<file path="src/rtl/cpu_ctrl_pkg.sv">
// Shared encodings for the multicycle MIPS controller and its ALU decoder.
package cpu_ctrl_pkg;

    localparam int unsigned OP_W    = 6;
    localparam int unsigned FUNCT_W = 6;
    localparam int unsigned STATE_W = 4;

    typedef enum logic [STATE_W-1:0] {
        S_FETCH    = 4'd0,
        S_DECODE   = 4'd1,
        S_MEMADR   = 4'd2,
        S_MEMREAD  = 4'd3,
        S_MEMWB    = 4'd4,
        S_MEMWRITE = 4'd5,
        S_EXECUTE  = 4'd6,
        S_ALUWB    = 4'd7,
        S_BRANCH   = 4'd8,
        S_ADDIEXEC = 4'd9,
        S_ADDIWB   = 4'd10
    } state_t;

    // ALU operation class handed from the FSM to the ALU decoder.
    typedef enum logic [1:0] {
        ALUOP_ADD   = 2'b00,
        ALUOP_SUB   = 2'b01,
        ALUOP_FUNCT = 2'b10
    } aluop_t;

    localparam logic [OP_W-1:0] OP_RTYPE = 6'b000000;
    localparam logic [OP_W-1:0] OP_LW    = 6'b100011;
    localparam logic [OP_W-1:0] OP_SW    = 6'b101011;
    localparam logic [OP_W-1:0] OP_BEQ   = 6'b000100;
    localparam logic [OP_W-1:0] OP_ADDI  = 6'b001000;

    localparam logic [FUNCT_W-1:0] FUNCT_ADD = 6'b100000;
    localparam logic [FUNCT_W-1:0] FUNCT_SUB = 6'b100010;
    localparam logic [FUNCT_W-1:0] FUNCT_AND = 6'b100100;
    localparam logic [FUNCT_W-1:0] FUNCT_OR  = 6'b100101;

    localparam logic [1:0] ALU_ADD = 2'b00;
    localparam logic [1:0] ALU_SUB = 2'b01;
    localparam logic [1:0] ALU_AND = 2'b10;
    localparam logic [1:0] ALU_OR  = 2'b11;

    localparam logic [1:0] SRCB_B      = 2'b00;
    localparam logic [1:0] SRCB_FOUR   = 2'b01;
    localparam logic [1:0] SRCB_IMM    = 2'b10;
    localparam logic [1:0] SRCB_IMM_SH = 2'b11;

endpackage

</file>
<file path="src/rtl/alu_op_decoder.sv">
// Maps the FSM's ALU operation class plus the R-type funct field onto an ALU control code.
module alu_op_decoder
    import cpu_ctrl_pkg::*;
(
    input  logic [1:0] aluOp,
    input  logic [5:0] funct,
    output logic [1:0] aluControl,
    output logic       functIllegal
);

    // Unsupported funct values fall back to ADD and are flagged.
    always_comb begin
        aluControl   = ALU_ADD;
        functIllegal = 1'b0;
        case (aluOp)
            ALUOP_SUB:   aluControl = ALU_SUB;
            ALUOP_FUNCT: begin
                case (funct)
                    FUNCT_ADD: aluControl = ALU_ADD;
                    FUNCT_SUB: aluControl = ALU_SUB;
                    FUNCT_AND: aluControl = ALU_AND;
                    FUNCT_OR:  aluControl = ALU_OR;
                    default:   functIllegal = 1'b1;
                endcase
            end
            default:     aluControl = ALU_ADD;
        endcase
    end

endmodule

</file>
<file path="src/rtl/multicycle_control_unit.sv">
// Multicycle MIPS controller: Moore FSM driving datapath strobes, ALU decode and interrupt latch.
module multicycle_control_unit
    import cpu_ctrl_pkg::*;
#(
    parameter int unsigned IRQ_ENABLE = 1
) (
    input  logic       clk,
    input  logic       rst_n,
    input  logic [5:0] op,
    input  logic [5:0] funct,
    input  logic       irq,
    output logic [1:0] aluControl,
    output logic [1:0] aluSrcB,
    output logic       ALUSrcA,
    output logic       PCSource,
    output logic       PCWrite,
    output logic       isBranch,
    output logic       lorD,
    output logic       MemWrite,
    output logic       IRWrite,
    output logic       RegWrite,
    output logic       RegDst,
    output logic       MemtoReg,
    output logic       isInterrupted,
    output logic       irqAck,
    output logic       illegalOp
);

    localparam bit IRQ_EN = (IRQ_ENABLE != 0);

    state_t     state_q;
    state_t     state_d;
    logic [1:0] alu_op;
    logic [1:0] dec_alu_ctrl;
    logic       funct_illegal;
    logic       set_illegal;
    logic       irq_prev_q;
    logic       irq_pending_q;
    logic       illegal_q;
    logic       irq_rise;

    alu_op_decoder u_alu_op_decoder (
        .aluOp        (alu_op),
        .funct        (funct),
        .aluControl   (dec_alu_ctrl),
        .functIllegal (funct_illegal)
    );

    // ALU operation class is a pure function of the state.
    always_comb begin
        alu_op = ALUOP_ADD;
        case (state_q)
            S_EXECUTE: alu_op = ALUOP_FUNCT;
            S_BRANCH:  alu_op = ALUOP_SUB;
            default:   alu_op = ALUOP_ADD;
        endcase
    end

    // State register; reset aborts any instruction in flight.
    always_ff @(posedge clk) begin
        if (!rst_n) state_q <= S_FETCH;
        else        state_q <= state_d;
    end

    // Next-state and Moore strobes; everything is held low while reset is asserted.
    always_comb begin
        state_d       = state_q;
        set_illegal   = 1'b0;
        aluSrcB       = SRCB_B;
        ALUSrcA       = 1'b0;
        PCSource      = 1'b0;
        PCWrite       = 1'b0;
        isBranch      = 1'b0;
        lorD          = 1'b0;
        MemWrite      = 1'b0;
        IRWrite       = 1'b0;
        RegWrite      = 1'b0;
        RegDst        = 1'b0;
        MemtoReg      = 1'b0;
        isInterrupted = 1'b0;
        irqAck        = 1'b0;
        case (state_q)
            S_FETCH: begin
                IRWrite       = 1'b1;
                PCWrite       = 1'b1;
                aluSrcB       = SRCB_FOUR;
                isInterrupted = irq_pending_q;
                irqAck        = irq_pending_q;
                state_d       = S_DECODE;
            end
            S_DECODE: begin
                aluSrcB = SRCB_IMM_SH;
                case (op)
                    OP_LW, OP_SW: state_d = S_MEMADR;
                    OP_RTYPE:     state_d = S_EXECUTE;
                    OP_BEQ:       state_d = S_BRANCH;
                    OP_ADDI:      state_d = S_ADDIEXEC;
                    default: begin
                        state_d     = S_FETCH;
                        set_illegal = 1'b1;
                    end
                endcase
            end
            S_MEMADR: begin
                ALUSrcA = 1'b1;
                aluSrcB = SRCB_IMM;
                state_d = (op == OP_LW) ? S_MEMREAD : S_MEMWRITE;
            end
            S_MEMREAD: begin
                lorD    = 1'b1;
                state_d = S_MEMWB;
            end
            S_MEMWB: begin
                MemtoReg = 1'b1;
                RegWrite = 1'b1;
                state_d  = S_FETCH;
            end
            S_MEMWRITE: begin
                lorD     = 1'b1;
                MemWrite = 1'b1;
                state_d  = S_FETCH;
            end
            S_EXECUTE: begin
                ALUSrcA = 1'b1;
                aluSrcB = SRCB_B;
                if (funct_illegal) begin
                    state_d     = S_FETCH;
                    set_illegal = 1'b1;
                end else begin
                    state_d = S_ALUWB;
                end
            end
            S_ALUWB: begin
                RegDst   = 1'b1;
                RegWrite = 1'b1;
                state_d  = S_FETCH;
            end
            S_BRANCH: begin
                ALUSrcA  = 1'b1;
                aluSrcB  = SRCB_B;
                isBranch = 1'b1;
                PCSource = 1'b1;
                state_d  = S_FETCH;
            end
            S_ADDIEXEC: begin
                ALUSrcA = 1'b1;
                aluSrcB = SRCB_IMM;
                state_d = S_ADDIWB;
            end
            S_ADDIWB: begin
                RegWrite = 1'b1;
                state_d  = S_FETCH;
            end
            default: state_d = S_FETCH;
        endcase
        if (!rst_n) begin
            set_illegal   = 1'b0;
            aluSrcB       = SRCB_B;
            ALUSrcA       = 1'b0;
            PCSource      = 1'b0;
            PCWrite       = 1'b0;
            isBranch      = 1'b0;
            lorD          = 1'b0;
            MemWrite      = 1'b0;
            IRWrite       = 1'b0;
            RegWrite      = 1'b0;
            RegDst        = 1'b0;
            MemtoReg      = 1'b0;
            isInterrupted = 1'b0;
            irqAck        = 1'b0;
        end
    end

    assign aluControl = rst_n ? dec_alu_ctrl : ALU_ADD;
    assign illegalOp  = illegal_q & rst_n;
    assign irq_rise   = IRQ_EN & irq & ~irq_prev_q;

    // Interrupt edge latch; a new edge beats the acknowledge clear so it is not lost.
    always_ff @(posedge clk) begin
        if (!rst_n) begin
            irq_prev_q    <= 1'b0;
            irq_pending_q <= 1'b0;
        end else begin
            irq_prev_q <= irq & IRQ_EN;
            if (irq_rise)    irq_pending_q <= 1'b1;
            else if (irqAck) irq_pending_q <= 1'b0;
        end
    end

    // Sticky illegal-instruction flag, cleared only by reset.
    always_ff @(posedge clk) begin
        if (!rst_n)           illegal_q <= 1'b0;
        else if (set_illegal) illegal_q <= 1'b1;
    end

endmodule

</file>
<file path="config.mk">
export PLATFORM = asap7
export DESIGN_NAME = multicycle_control_unit
export DESIGN_NICKNAME = d
export VERILOG_FILES = /design/src/rtl/cpu_ctrl_pkg.sv /design/src/rtl/alu_op_decoder.sv /design/src/rtl/multicycle_control_unit.sv
export SDC_FILE = /design/constraint.sdc
export NUM_CORES = 1
export LEC_CHECK = 0
export CELL_PAD_IN_SITES_DETAIL_PLACEMENT = 0
export CELL_PAD_IN_SITES_GLOBAL_PLACEMENT = 1
export CORE_MARGIN = 1
export CORE_UTILIZATION = 48
export CORNER = TC
export CTS_CLUSTER_DIAMETER = 5
export CTS_CLUSTER_SIZE = 12
export DETAILED_ROUTE_END_ITERATION = 12
export DONT_BUFFER_PORTS = 1
export GPL_ROUTABILITY_DRIVEN = 1
export PLACE_DENSITY_LB_ADDON = 0.12
export SETUP_SLACK_MARGIN = 40.0
export SYNTH_ARGS = -nofsm -noshare
export SYNTH_HDL_FRONTEND = slang
export SYNTH_SLANG_ARGS = --single-unit
</file>
<file path="constraint.sdc">
# times in ps, capacitances in fF
create_clock -name clk -period 462 [get_ports clk]
set_clock_uncertainty 15 [all_clocks]
set_input_delay 23.1 -clock clk [delete_from_list [all_inputs] [get_ports clk]]
set_output_delay 23.1 -clock clk [all_outputs]
set_load 3 [all_outputs]
</file>
==> summary.txt, run 1 <==
Place
  • Last weighted congestion value of the routability-driven placer: 0.491
  • Hpwl dp: 148 um
  • Input/output buffers: 0

STA
  • Fmax: 3.11 GHz
  • Hold violation count in the final report: 0
  • Setup-failing EPs final: 0
  • Slew of the pin with the lowest slew margin: 123 ps
  • Worst hold slack across all endpoints: 1.71 ps
  • Min cycle time layout: 322 ps
  • Worst slew margin relative to its limit: 0.615
  • Final number of max-transition violations: 0
  • Final worst path period share: 0.697
  • RSZ-0062 raised after global routing: false
  • Summed negative setup slack over all endpoints: 0 ps

Synth
  • Average size of a mapped cell: 0.111 um2
  • Number of synthesis warnings: 1
  • Xor/xnor cell area share of the yosys netlist: 0.0320
  • Net Count, Synth: 109
  • Share of synthesized area occupied by flip-flops and latches: 0.195
  • Share of the synthesized area in compound gates (AO/OA/AOI/OAI): 0.210
  • Number of instances in the synthesized netlist: 94
  • Adder-cell share of the synthesized area: 0
  • Area fraction in and, or, nand and nor cells after synthesis: 0.430
  • Main combinational cell family by area after synthesis: simple AND/OR/NAND/NOR gates
  • Netlist Area Pre-Place: 10.5 um2
  • Count of distinct cell types in the synthesized netlist: 29
  • Seq cells post-synth: 7

Power and ir drop
  • Standby leakage power: 9.48 nW
  • VDD IR max: 0.00121 V
  • Total power divided by cell area: 4080 nW/um2

Clocking
  • Post-CTS Setup Inserts: 0
  • CTS buffer count: 3
  • Clock tree from TritonCTS: built
  • Clock edge transition at the registers on the reported setup and hold paths: 14 ps
  • CTS hold repair buffers: 5
  • Number of gates given a new drive strength after cts: 0
  • Sink Count: 7
  • Clock root buffer: BUFx2_ASAP7_75t_R
  • Deepest clock path buffer count: 2
  • Source-to-sink clock delay at the later pin of the worst-skew pair: 37 ps
  • H-tree Lvls: 1

Global routing
  • Residual overflow from global routing: 0
  • Largest net degree at the start of global routing: 15
  • Global-route wire length before repair: 319 um
  • Total GRT Usage: 0.0570
  • Number of global-route vias before repair: 804

Routing
  • Routed Wire Length: 195 um
  • Post-route DRC violation count: 0
  • Ratio of routed vias to standard cells: 6.40
  • Iteration-0 DRC Markers: 49
  • Residual antenna-violating net count after detailed routing: 0
  • Post-detailed-route wirelength per cell: 1.51 um
  • Drt pass-1 iters: 3
  • Vias post-DR: 826

Floorplanning
  • Area inside the core boundary: 21.3 um2
  • Boundary pin count: 32
  • Initial Util: 0.491
  • Height of the chip: 6.67 um
  • Number of rows created at floorplan: 17
  • Die Footprint: 44.5 um2
  • Die boundary width: 6.67 um

Worst hold path
  • Instance count along the most critical hold path: 3
  • Type of the most critical hold path: in -> reg

Layout
  • Antenna diodes: 0
  • Number of nets in the layout: 111
  • Ratio of cells with drive above 1 in the final layout: 0.368
  • Fill cell instance count of the final layout: 106
  • Area added between synthesis and finish: 8.36%

Critical path
  • Setup CP Type: reg -> out
  • Biggest fanout along the worst timing path: 14
  • Worst Setup Start Kind: flop
  • Logic depth of the worst register-to-register path: 5
  • Crit path DAT: 284 ps
  • Data required time of the worst path: 424 ps
  • Endpoint class of the critical path: primary output

Run status
  • Result of the run: completed

Run
  • Maximum Capacitance Violations: 0
worst paths after layout:
kind | end | startpoint | slack, ps
worst max-delay path | aluControl[0] | state_q[1]$_SDFF_PN0_ | 140
worst max register to register | irq_pending_q$_SDFFE_PN0P_ | state_q[1]$_SDFF_PN0_ | 181
worst min-delay path | state_q[3]$_SDFF_PN0_ | op[4] | 2
worst min register to register | irq_pending_q$_SDFFE_PN0P_ | irq_prev_q$_SDFF_PN0_ | 58
cell type report:
| type | instances | area (um2) | share of cell area |
|---|---|---|---|
| Tap cell | 34 | 0.991 | 0.0874 |
| Inverter | 11 | 0.539 | 0.0476 |
| Sequential cell | 7 | 2.04 | 0.180 |
| Timing Repair Buffer | 6 | 0.437 | 0.0386 |
| Multi-Input combinational cell | 67 | 7.04 | 0.621 |
| Clock buffer | 4 | 0.292 | 0.0257 |
per-layer routing:
layer  GRT usage  vias up  routed length, um
M6             0        0                  0
M2         0.111      433                 69
M5        0.0438        0                 16
M4        0.0233       18                 21
M1             -      326                  -
M7             0        -                  0
M3         0.105       49                 88
kinds of logic after synthesis:
family / Yosys count
and+or+nand+nor: 45
AOI/OAI and AO/OA: 20
buffers and inverters: 20
DFF: 7
xor gates and xnor gates: 2
report_power, final:
group / internal (mW) / switching (mW) / leakage, nW
sequential: 0.0190 / 0.00137 / 1.57
combinational: 0.00571 / 0.00521 / 7.64
clock: 0.00869 / 0.00638 / 0.273
sequential cells by signal (all words and copies together), names as in the netlist:
name	flops
illegal_q	1
state_q	4
irq_prev_q	1
irq_pending_q	1
worst max-delay path, cell delays in order, from the launching register on:
cell                  delay [ps]
DFFHQNx1_ASAP7_75t_R          99
NAND2x1_ASAP7_75t_R           42
NOR2x1_ASAP7_75t_R            19
AND3x1_ASAP7_75t_R            45
AO21x1_ASAP7_75t_R            40
synth_stat cells (all sizes together):
master	n	share of area
DFFHQN	7	0.19
XNOR2	1	0.017
BUF	9	0.081
AND2	11	0.10
NOR2	5	0.047
AOI211	2	0.033
AND3	7	0.058
XOR2	1	0.015
AO32	2	0.022
OR3	6	0.052
AOI21	1	0.011
AND5	2	0.022
NAND2	5	0.047
OR5	1	0.011
AND4	6	0.058
OA211	1	0.011
AO221	1	0.014
AO21	6	0.050
NAND3	2	0.031
OA21	7	0.068
INV	11	0.052
cell usage in the layout (no fill, tap or decap), types with 2 or more instances in the layout:
cell / instances
AOI211x1_ASAP7_75t_R: 2
AND4x1_ASAP7_75t_R: 6
DFFHQNx1_ASAP7_75t_R: 7
NAND3x1_ASAP7_75t_R: 2
NOR2x1_ASAP7_75t_R: 4
AND2x2_ASAP7_75t_R: 9
NAND2x1_ASAP7_75t_R: 4
AO21x1_ASAP7_75t_R: 6
INVx1_ASAP7_75t_R: 9
OA21x2_ASAP7_75t_R: 7
OR3x1_ASAP7_75t_R: 5
BUFx2_ASAP7_75t_R: 10
AO32x1_ASAP7_75t_R: 2
AND5x1_ASAP7_75t_R: 2
AND3x1_ASAP7_75t_R: 7
AND2x4_ASAP7_75t_R: 2
through the flow:
step           utilization  worst slack (ps)  area [um2]  total power [mW]  std cells
6_report             0.532               140        11.3            0.0463        129
2_1_floorplan            -               229        10.5            0.0315         94
4_1_cts              0.529               139        11.3            0.0462        128
3_3_place_gp         0.498               182        10.6            0.0306        119
5_1_grt              0.532               130        11.3            0.0478        129
3_5_place_dp         0.498               182        10.6            0.0306        119
No activity file was read; power rests on OpenSTA's default activity.
==> run 2: changes to the inputs <==
- CORE_UTILIZATION: 48 -> 40
- clock period: 462 -> 270 ps (I/O delays scaled with it)
==> run 2 against run 1 <==
Against the previous run:
- via count is 14% higher
- register-to-register slack worse by 150 ps
- clock power grew to 2.6 times the previous value
- critical path depth is 1 higher
- final area is 32% higher
- first-iteration DRC count stayed put
- worst setup slack worse by 120 ps
- utilization is 7.4 points higher
- wire length is 21% higher
==> summary.txt, run 2 (synthesized netlist as in run 1, its figures left out) <==
Global routing
  • Residual overflow from global routing: 0 (unchanged)
  • M2 track demand over resource: 0.114 (+0.00256)
  • Number of global-route vias before repair: 911 (+13%)
  • Peak-usage layer in the global routing report: M2
  • Largest net degree at the start of global routing: 13 (-2)
  • Global routing M3 resource utilization: 0.111 (+0.00649)
  • Global-route wire length before repair: 377 um (+18%)
  • Total GRT Usage: 0.0577 (+0.000657)
  • GR Layer Usage M4: 0.0184 (-0.00496)

Routing
  • Iteration-0 DRC Markers: 49 (unchanged)
  • Post-detailed-route wirelength per cell: 1.51 um (-0.35%)
  • Residual antenna-violating net count after detailed routing: 0 (unchanged)
  • Post-route DRC violation count: 0 (unchanged)
  • Ratio of routed vias to standard cells: 6.03 (-5.8%)
  • Drt pass-1 iters: 2 (-1)
  • M3 Routed Length: 107 um (+22%)
  • Wl on M2: 82 um (+19%)
  • Routed Wire Length: 235 um (+21%)
  • Detailed-routed wire length on M4: 27 um (+29%)
  • Vias post-DR: 941 (+14%)

Place
  • Input/output buffers: 0 (unchanged)
  • Last weighted congestion value of the routability-driven placer: 0.491 (+0.16%)
  • Hpwl dp: 165 um (+11%)

Clocking
  • Clock tree from TritonCTS: built
  • Clock edge transition at the registers on the reported setup and hold paths: 17 ps (+3 ps)
  • CTS buffer count: 3 (unchanged)
  • Clock root buffer: BUFx2_ASAP7_75t_R
  • H-tree Lvls: 1 (unchanged)
  • Source-to-sink clock delay at the later pin of the worst-skew pair: 38 ps (about the same)
  • Sink Count: 7 (unchanged)
  • Deepest clock path buffer count: 2 (unchanged)

Layout
  • Register with the highest flop count: state_q
  • Most frequent cells in the layout: BUFx3_ASAP7_75t_R (15), BUFx2_ASAP7_75t_R (10), INVx1_ASAP7_75t_R (9), OA21x2_ASAP7_75t_R (7), BUFx6f_ASAP7_75t_R (7)
  • Largest register FFs: 4 (unchanged)
  • Fraction of the core area covered by cells at the end of the flow: 0.606 (+0.0742)
  • Ratio of cells with drive above 1 in the final layout: 0.608 (+0.240)
  • Area added between synthesis and finish: 42.9%
  • Most common cell after layout, fill and taps aside: BUFx3_ASAP7_75t_R
  • Antenna diodes: 0 (unchanged)
  • Number of nets in the layout: 136 (+23%)

Critical path
  • Worst flop-to-flop path startpoint: state_q[2]$_SDFF_PN0_
  • Max stage delay on crit path: 71 ps (-28 ps)
  • Crit path max-delay family: flip-flops
  • Logic depth of the worst register-to-register path: 6 (+1)
  • Reg2Reg Capture Point: illegal_q$_SDFFE_PN0P_
  • Worst Setup Start Kind: flop
  • Endpoint class of the critical path: primary output
  • Critical path buffer and inverter count: 2 (+2)
  • Cell type of the slowest stage on the worst timing path: DFFHQNx2_ASAP7_75t_R
  • R2r setup slk: 29 ps (-152 ps)
  • Crit path DAT: 220 ps (-63 ps)
  • Setup CP Type: reg -> out
  • Data required time of the worst path: 242 ps (-182 ps)
  • Critical path, cell by cell: BUFx4f, INVx1, OR3x1, AOI21x1, OA21x2
  • Biggest fanout along the worst timing path: 10 (-4)

Power and ir drop
  • Total power divided by cell area: 6560 nW/um2 (+61%)
  • Total Power: 98.1 uW (+110%)
  • Standby leakage power: 17.0 nW (+79%)
  • VDD IR max: 0.00319 V (+160%)

Run status
  • Result of the run: completed

STA
  • Final number of max-transition violations: 0 (unchanged)
  • Worst slew margin relative to its limit: 0.857 (+0.242)
  • Hold violation count in the final report: 0 (unchanged)
  • Setup-failing EPs final: 0 (unchanged)
  • Slew of the pin with the lowest slew margin: 45.8 ps (-77.4 ps)
  • Min cycle time layout: 249 ps
  • Summed negative setup slack over all endpoints: 0 ps (unchanged)
  • Final worst path period share: 0.922
  • Fmax: 4.02 GHz
  • RSZ-0062 raised after global routing: true

Floorplanning
  • Die boundary width: 7.12 um (+6.7%)
  • Number of rows created at floorplan: 18 (+1)
  • Die Footprint: 50.6 um2 (+14%)
  • Boundary pin count: 32 (unchanged)
  • Area inside the core boundary: 24.7 um2 (+16%)
  • Height of the chip: 7.12 um (+6.7%)
  • Initial Util: 0.424 (-0.0667)

Worst hold path
  • Type of the most critical hold path: in -> reg
  • Startpoint of the tightest hold check path: op[2]
  • Endpoint with the worst hold slack: state_q[1]$_SDFF_PN0_
  • Instance count along the most critical hold path: 3 (unchanged)

Run
  • Maximum Capacitance Violations: 0 (unchanged)
## run 2: cell types whose count changed in the layout (fill, tap and decap cells not counted), moves of 2 or more
cell | before | now
AND2x2_ASAP7_75t_R | 9 | 6
AND2x4_ASAP7_75t_R | 2 | 5
AND3x1_ASAP7_75t_R | 7 | 4
AND3x4_ASAP7_75t_R | 0 | 2
AND4x1_ASAP7_75t_R | 6 | 3
AND4x2_ASAP7_75t_R | 0 | 3
BUFx3_ASAP7_75t_R | 0 | 15
BUFx4f_ASAP7_75t_R | 0 | 2
BUFx6f_ASAP7_75t_R | 0 | 7
DFFHQNx1_ASAP7_75t_R | 7 | 3
DFFHQNx2_ASAP7_75t_R | 0 | 4
## run 2: worst max-delay path by stage
stage,from,end,slack [ps],cells past startpoint
after floorplan,state_q[1]$_SDFF_PN0_,isInterrupted,47,4
after global placement,state_q[0]$_SDFF_PN0_,aluControl[1],30,5
after detailed placement,state_q[0]$_SDFF_PN0_,aluControl[1],31,5
after CTS,state_q[3]$_SDFF_PN0_,aluControl[0],19,5
after global routing,state_q[3]$_SDFF_PN0_,RegWrite,14,5
final,state_q[3]$_SDFF_PN0_,RegWrite,21,5
## run 2: per-stage QoR
stage	instance area, um2	hold slack, ps	instances	setup slack, ps
after floorplan	10.5	4.55	94	46.9
after global placement	11.3	4.74	128	30.1
after detailed placement	11.3	4.83	128	31.2
after CTS	13.8	0.273	150	19.0
after global routing	15.0	1.30	156	13.9
final	15.0	0.772	156	21.1
## run 2: layout make-up
cell class	count	area (um2)
tap	36	1.05
fill	123	9.71
timing repair buffer	31	3.08
sequential	7	2.10
multi-input combinational	67	7.76
clock buffer	4	0.423
inverter	11	0.554
## run 2: report_power, final
part / internal [mW] / switching (mW) / leakage (nW)
Clock: 0.0268 / 0.0121 / 0.512
Sequential: 0.0325 / 0.00110 / 1.78
Combinational: 0.0138 / 0.0118 / 14.7
## run 2: tightest hold or removal path: stages
cell and delay [ps]:
OR3x1_ASAP7_75t_R 16, AOI211x1_ASAP7_75t_R 18, OA21x2_ASAP7_75t_R 23
## run 2: routing by layer
layer | vias to the layer above | part of all wire
M1 | 377 | -
M2 | 464 | 0.35
M3 | 80 | 0.46
M4 | 20 | 0.11
M5 | 0 | 0.077
M6 | 0 | 0
M7 | - | 0
## run 2: repair_timing
item,4_1_cts,5_1_grt
gates resized for setup,15,18
cloned,0,0
setup buffers,10,6
hold endpoints to repair,7,0
hold buffers,8,0
endpoints found under the setup margin,18,19
pin swaps,7,11
==> run 3: changes to the inputs <==
- CORE_ASPECT_RATIO: not set -> 0.8
==> run 3 against run 2 <==
Against the previous run:
- final area rose by 1.8%
- via count grew 5.3%
- global-route usage up 0.80 points
- clock power grew 5%
- utilization up 1.5 points
- critical path depth shrank 1
- flip-flop and latch count unchanged
- combinational power up 9.8%
- critical endpoint is now PCWrite
- largest cell class unchanged
==> summary.txt, run 3 (synthesized netlist as in run 1, its figures left out) <==
Critical path
  • Biggest fanout along the worst timing path: 3 (-7)
  • Max stage delay on crit path: 68 ps (-3 ps)
  • Worst Setup Start Kind: flop
  • Cell type of the slowest stage on the worst timing path: DFFHQNx1_ASAP7_75t_R
  • Number of cells on the critical path: 4 (-1)
  • Logic depth of the worst register-to-register path: 6 (unchanged)
  • Crit path DAT: 221 ps (about the same)
  • Critical path buffer and inverter count: 2 (unchanged)
  • Data required time of the worst path: 242 ps (about the same)
  • Crit path max-delay family: flip-flops
  • Setup CP Type: reg -> out
  • Critical path, cell by cell: BUFx3, AND4x1, AND2x4, BUFx6f
  • Endpoint class of the critical path: primary output

Layout
  • Fill cell instance count of the final layout: 132 (+7.3%)
  • Ratio of cells with drive above 1 in the final layout: 0.626 (+0.0177)
  • Largest register FFs: 4 (unchanged)
  • Register with the highest flop count: state_q
  • Antenna diodes: 0 (unchanged)
  • Number of nets in the layout: 139 (+2.2%)
  • Final design area excluding fillers: 15.2 um2 (+1.8%)
  • Most common cell after layout, fill and taps aside: BUFx3_ASAP7_75t_R
  • Most frequent cells in the layout: BUFx3_ASAP7_75t_R (15), BUFx2_ASAP7_75t_R (13), BUFx6f_ASAP7_75t_R (9), INVx1_ASAP7_75t_R (8)
  • Fraction of the core area covered by cells at the end of the flow: 0.621 (+0.0150)
  • Area added between synthesis and finish: 45.4%

Power and ir drop
  • Total power divided by cell area: 6720 nW/um2 (+2.5%)
  • Combinational Power Share: 0.275 (+0.014)
  • VDD IR max: 0.00372 V (+17%)
  • Internal: 74.4 uW (+2.0%)
  • Net Sw Power: 27.8 uW (+11%)
  • Total Power: 102 uW (+4.3%)
  • Power share of the sequential group: 0.327 (-0.015)
  • Fraction of power spent switching nets: 0.272 (+0.0166)
  • Part of the power in the clock network: 0.398 (+0.002)
  • Standby leakage power: 17.2 nW (+1.5%)

STA
  • Worst hold slack across all endpoints: 2.17 ps (+1.40 ps)
  • Slew of the pin with the lowest slew margin: 46.8 ps (+0.959 ps)
  • Worst slew margin relative to its limit: 0.854 (-0.00300)
  • Min cycle time layout: 250 ps (+0.668 ps)
  • Setup-failing EPs final: 0 (unchanged)
  • Hold violation count in the final report: 0 (unchanged)
  • Fmax: 4.01 GHz (-0.27%)
  • Final worst path period share: 0.925 (+0.00247)
  • Summed negative setup slack over all endpoints: 0 ps (unchanged)
  • Final number of max-transition violations: 0 (unchanged)
  • RSZ-0062 raised after global routing: true

Floorplanning
  • Height of the chip: 6.58 um (-7.6%)
  • Initial Util: 0.427 (+0.00303)
  • Die Footprint: 50.8 um2 (+0.26%)
  • Area inside the core boundary: 24.5 um2 (-0.71%)
  • Die boundary width: 7.72 um (+8.5%)
  • Boundary pin count: 32 (unchanged)
  • Number of rows created at floorplan: 16 (-2)

Global routing
  • Total GRT Usage: 0.0656 (+0.00797)
  • Largest net degree at the start of global routing: 13 (unchanged)
  • Global-route wire length before repair: 426 um (+13%)
  • Number of global-route vias before repair: 1005 (+10%)
  • Residual overflow from global routing: 0 (unchanged)

Run
  • Maximum Capacitance Violations: 0 (unchanged)

Routing
  • Routed Wire Length: 259 um (+10%)
  • Ratio of routed vias to standard cells: 6.39 (+6.0%)
  • Post-route DRC violation count: 0 (unchanged)
  • Vias post-DR: 991 (+5.3%)
  • Drt pass-1 iters: 2 (unchanged)
  • Residual antenna-violating net count after detailed routing: 0 (unchanged)
  • Post-detailed-route wirelength per cell: 1.67 um (+11%)
  • Iteration-0 DRC Markers: 3 (-94%)

Run status
  • Result of the run: completed

Place
  • Input/output buffers: 0 (unchanged)
  • Hpwl dp: 178 um (+7.6%)
  • Last weighted congestion value of the routability-driven placer: 0.514 (+4.6%)
  • Placed standard-cell area: 11.3 um2 (+0.52%)

Clocking
  • Clock edge transition at the registers on the reported setup and hold paths: 20 ps (+2 ps)
  • H-tree Lvls: 1 (unchanged)
  • Deepest clock path buffer count: 2 (unchanged)
  • Sink Count: 7 (unchanged)
  • Clock tree from TritonCTS: built
  • CTS buffer count: 3 (unchanged)
  • Source-to-sink clock delay at the later pin of the worst-skew pair: 39 ps (about the same)
  • Clock root buffer: BUFx2_ASAP7_75t_R

Worst hold path
  • Instance count along the most critical hold path: 4 (+1)
  • Type of the most critical hold path: in -> reg
## run 3: metal layers
metal | up-vias | wire (um) | track usage | share of wire
M1 | 383 | - | - | -
M2 | 518 | 94 | 0.142 | 0.36
M3 | 72 | 118 | 0.128 | 0.46
M4 | 18 | 33 | 0.0288 | 0.13
M5 | 0 | 12 | 0.0214 | 0.046
M6 | 0 | 0 | 0 | 0
M7 | - | 0 | 0 | 0
## run 3: timing repair
action / in CTS / in global routing
cloned: 0 / 0
resized for setup: 23 / 7
setup buffers: 14 / 1
pin swaps: 11 / 4
endpoints found under the hold margin: 7 / 0
setup endpoints to repair: 19 / 21
hold buffers: 10 / 0
## run 3: power by group through the flow
stage	clock network [mW]	registers (mW)	logic, mW
floorplan	0	0.0339	0.0200
global route	0.0424	0.0335	0.0293
detailed placement	0	0.0349	0.0194
CTS	0.0410	0.0335	0.0273
finish	0.0407	0.0335	0.0281
global placement	0	0.0348	0.0193
## run 3: layout make-up
| type | count | area (um2) | share of cell area |
|---|---|---|---|
| Inverter | 11 | 0.569 | 0.0374 |
| Clock buffer | 4 | 0.423 | 0.0278 |
| Sequential cell | 7 | 2.08 | 0.137 |
| Timing Repair Buffer | 34 | 3.35 | 0.220 |
| Multi-Input combinational cell | 67 | 7.86 | 0.516 |
| Tap cell | 32 | 0.933 | 0.0613 |
## run 3: worst paths after layout
check | start | end | slack, ps
max | state_q[3]$_SDFF_PN0_ | PCWrite | 20
min | op[4] | state_q[0]$_SDFF_PN0_ | 2
max reg2reg | state_q[1]$_SDFF_PN0_ | illegal_q$_SDFFE_PN0P_ | 23
min reg2reg | irq_prev_q$_SDFF_PN0_ | irq_pending_q$_SDFFE_PN0P_ | 57
## run 3: worst register-to-register path: stages, from the launching register on
cell and delay, ps:
DFFHQNx2_ASAP7_75t_R 76, BUFx3_ASAP7_75t_R 29, BUFx6f_ASAP7_75t_R 17, AND4x1_ASAP7_75t_R 29, AND2x2_ASAP7_75t_R 21, AO221x1_ASAP7_75t_R 27
AND2x4_ASAP7_75t_R 20
## run 3: through the flow
step / setup WS [ps] / instances
2_1_floorplan: 46.9 / 94
3_3_place_gp: 29.7 / 126
3_5_place_dp: 32.9 / 126
4_1_cts: 20.3 / 154
5_1_grt: 12.3 / 155
6_report: 20.4 / 155
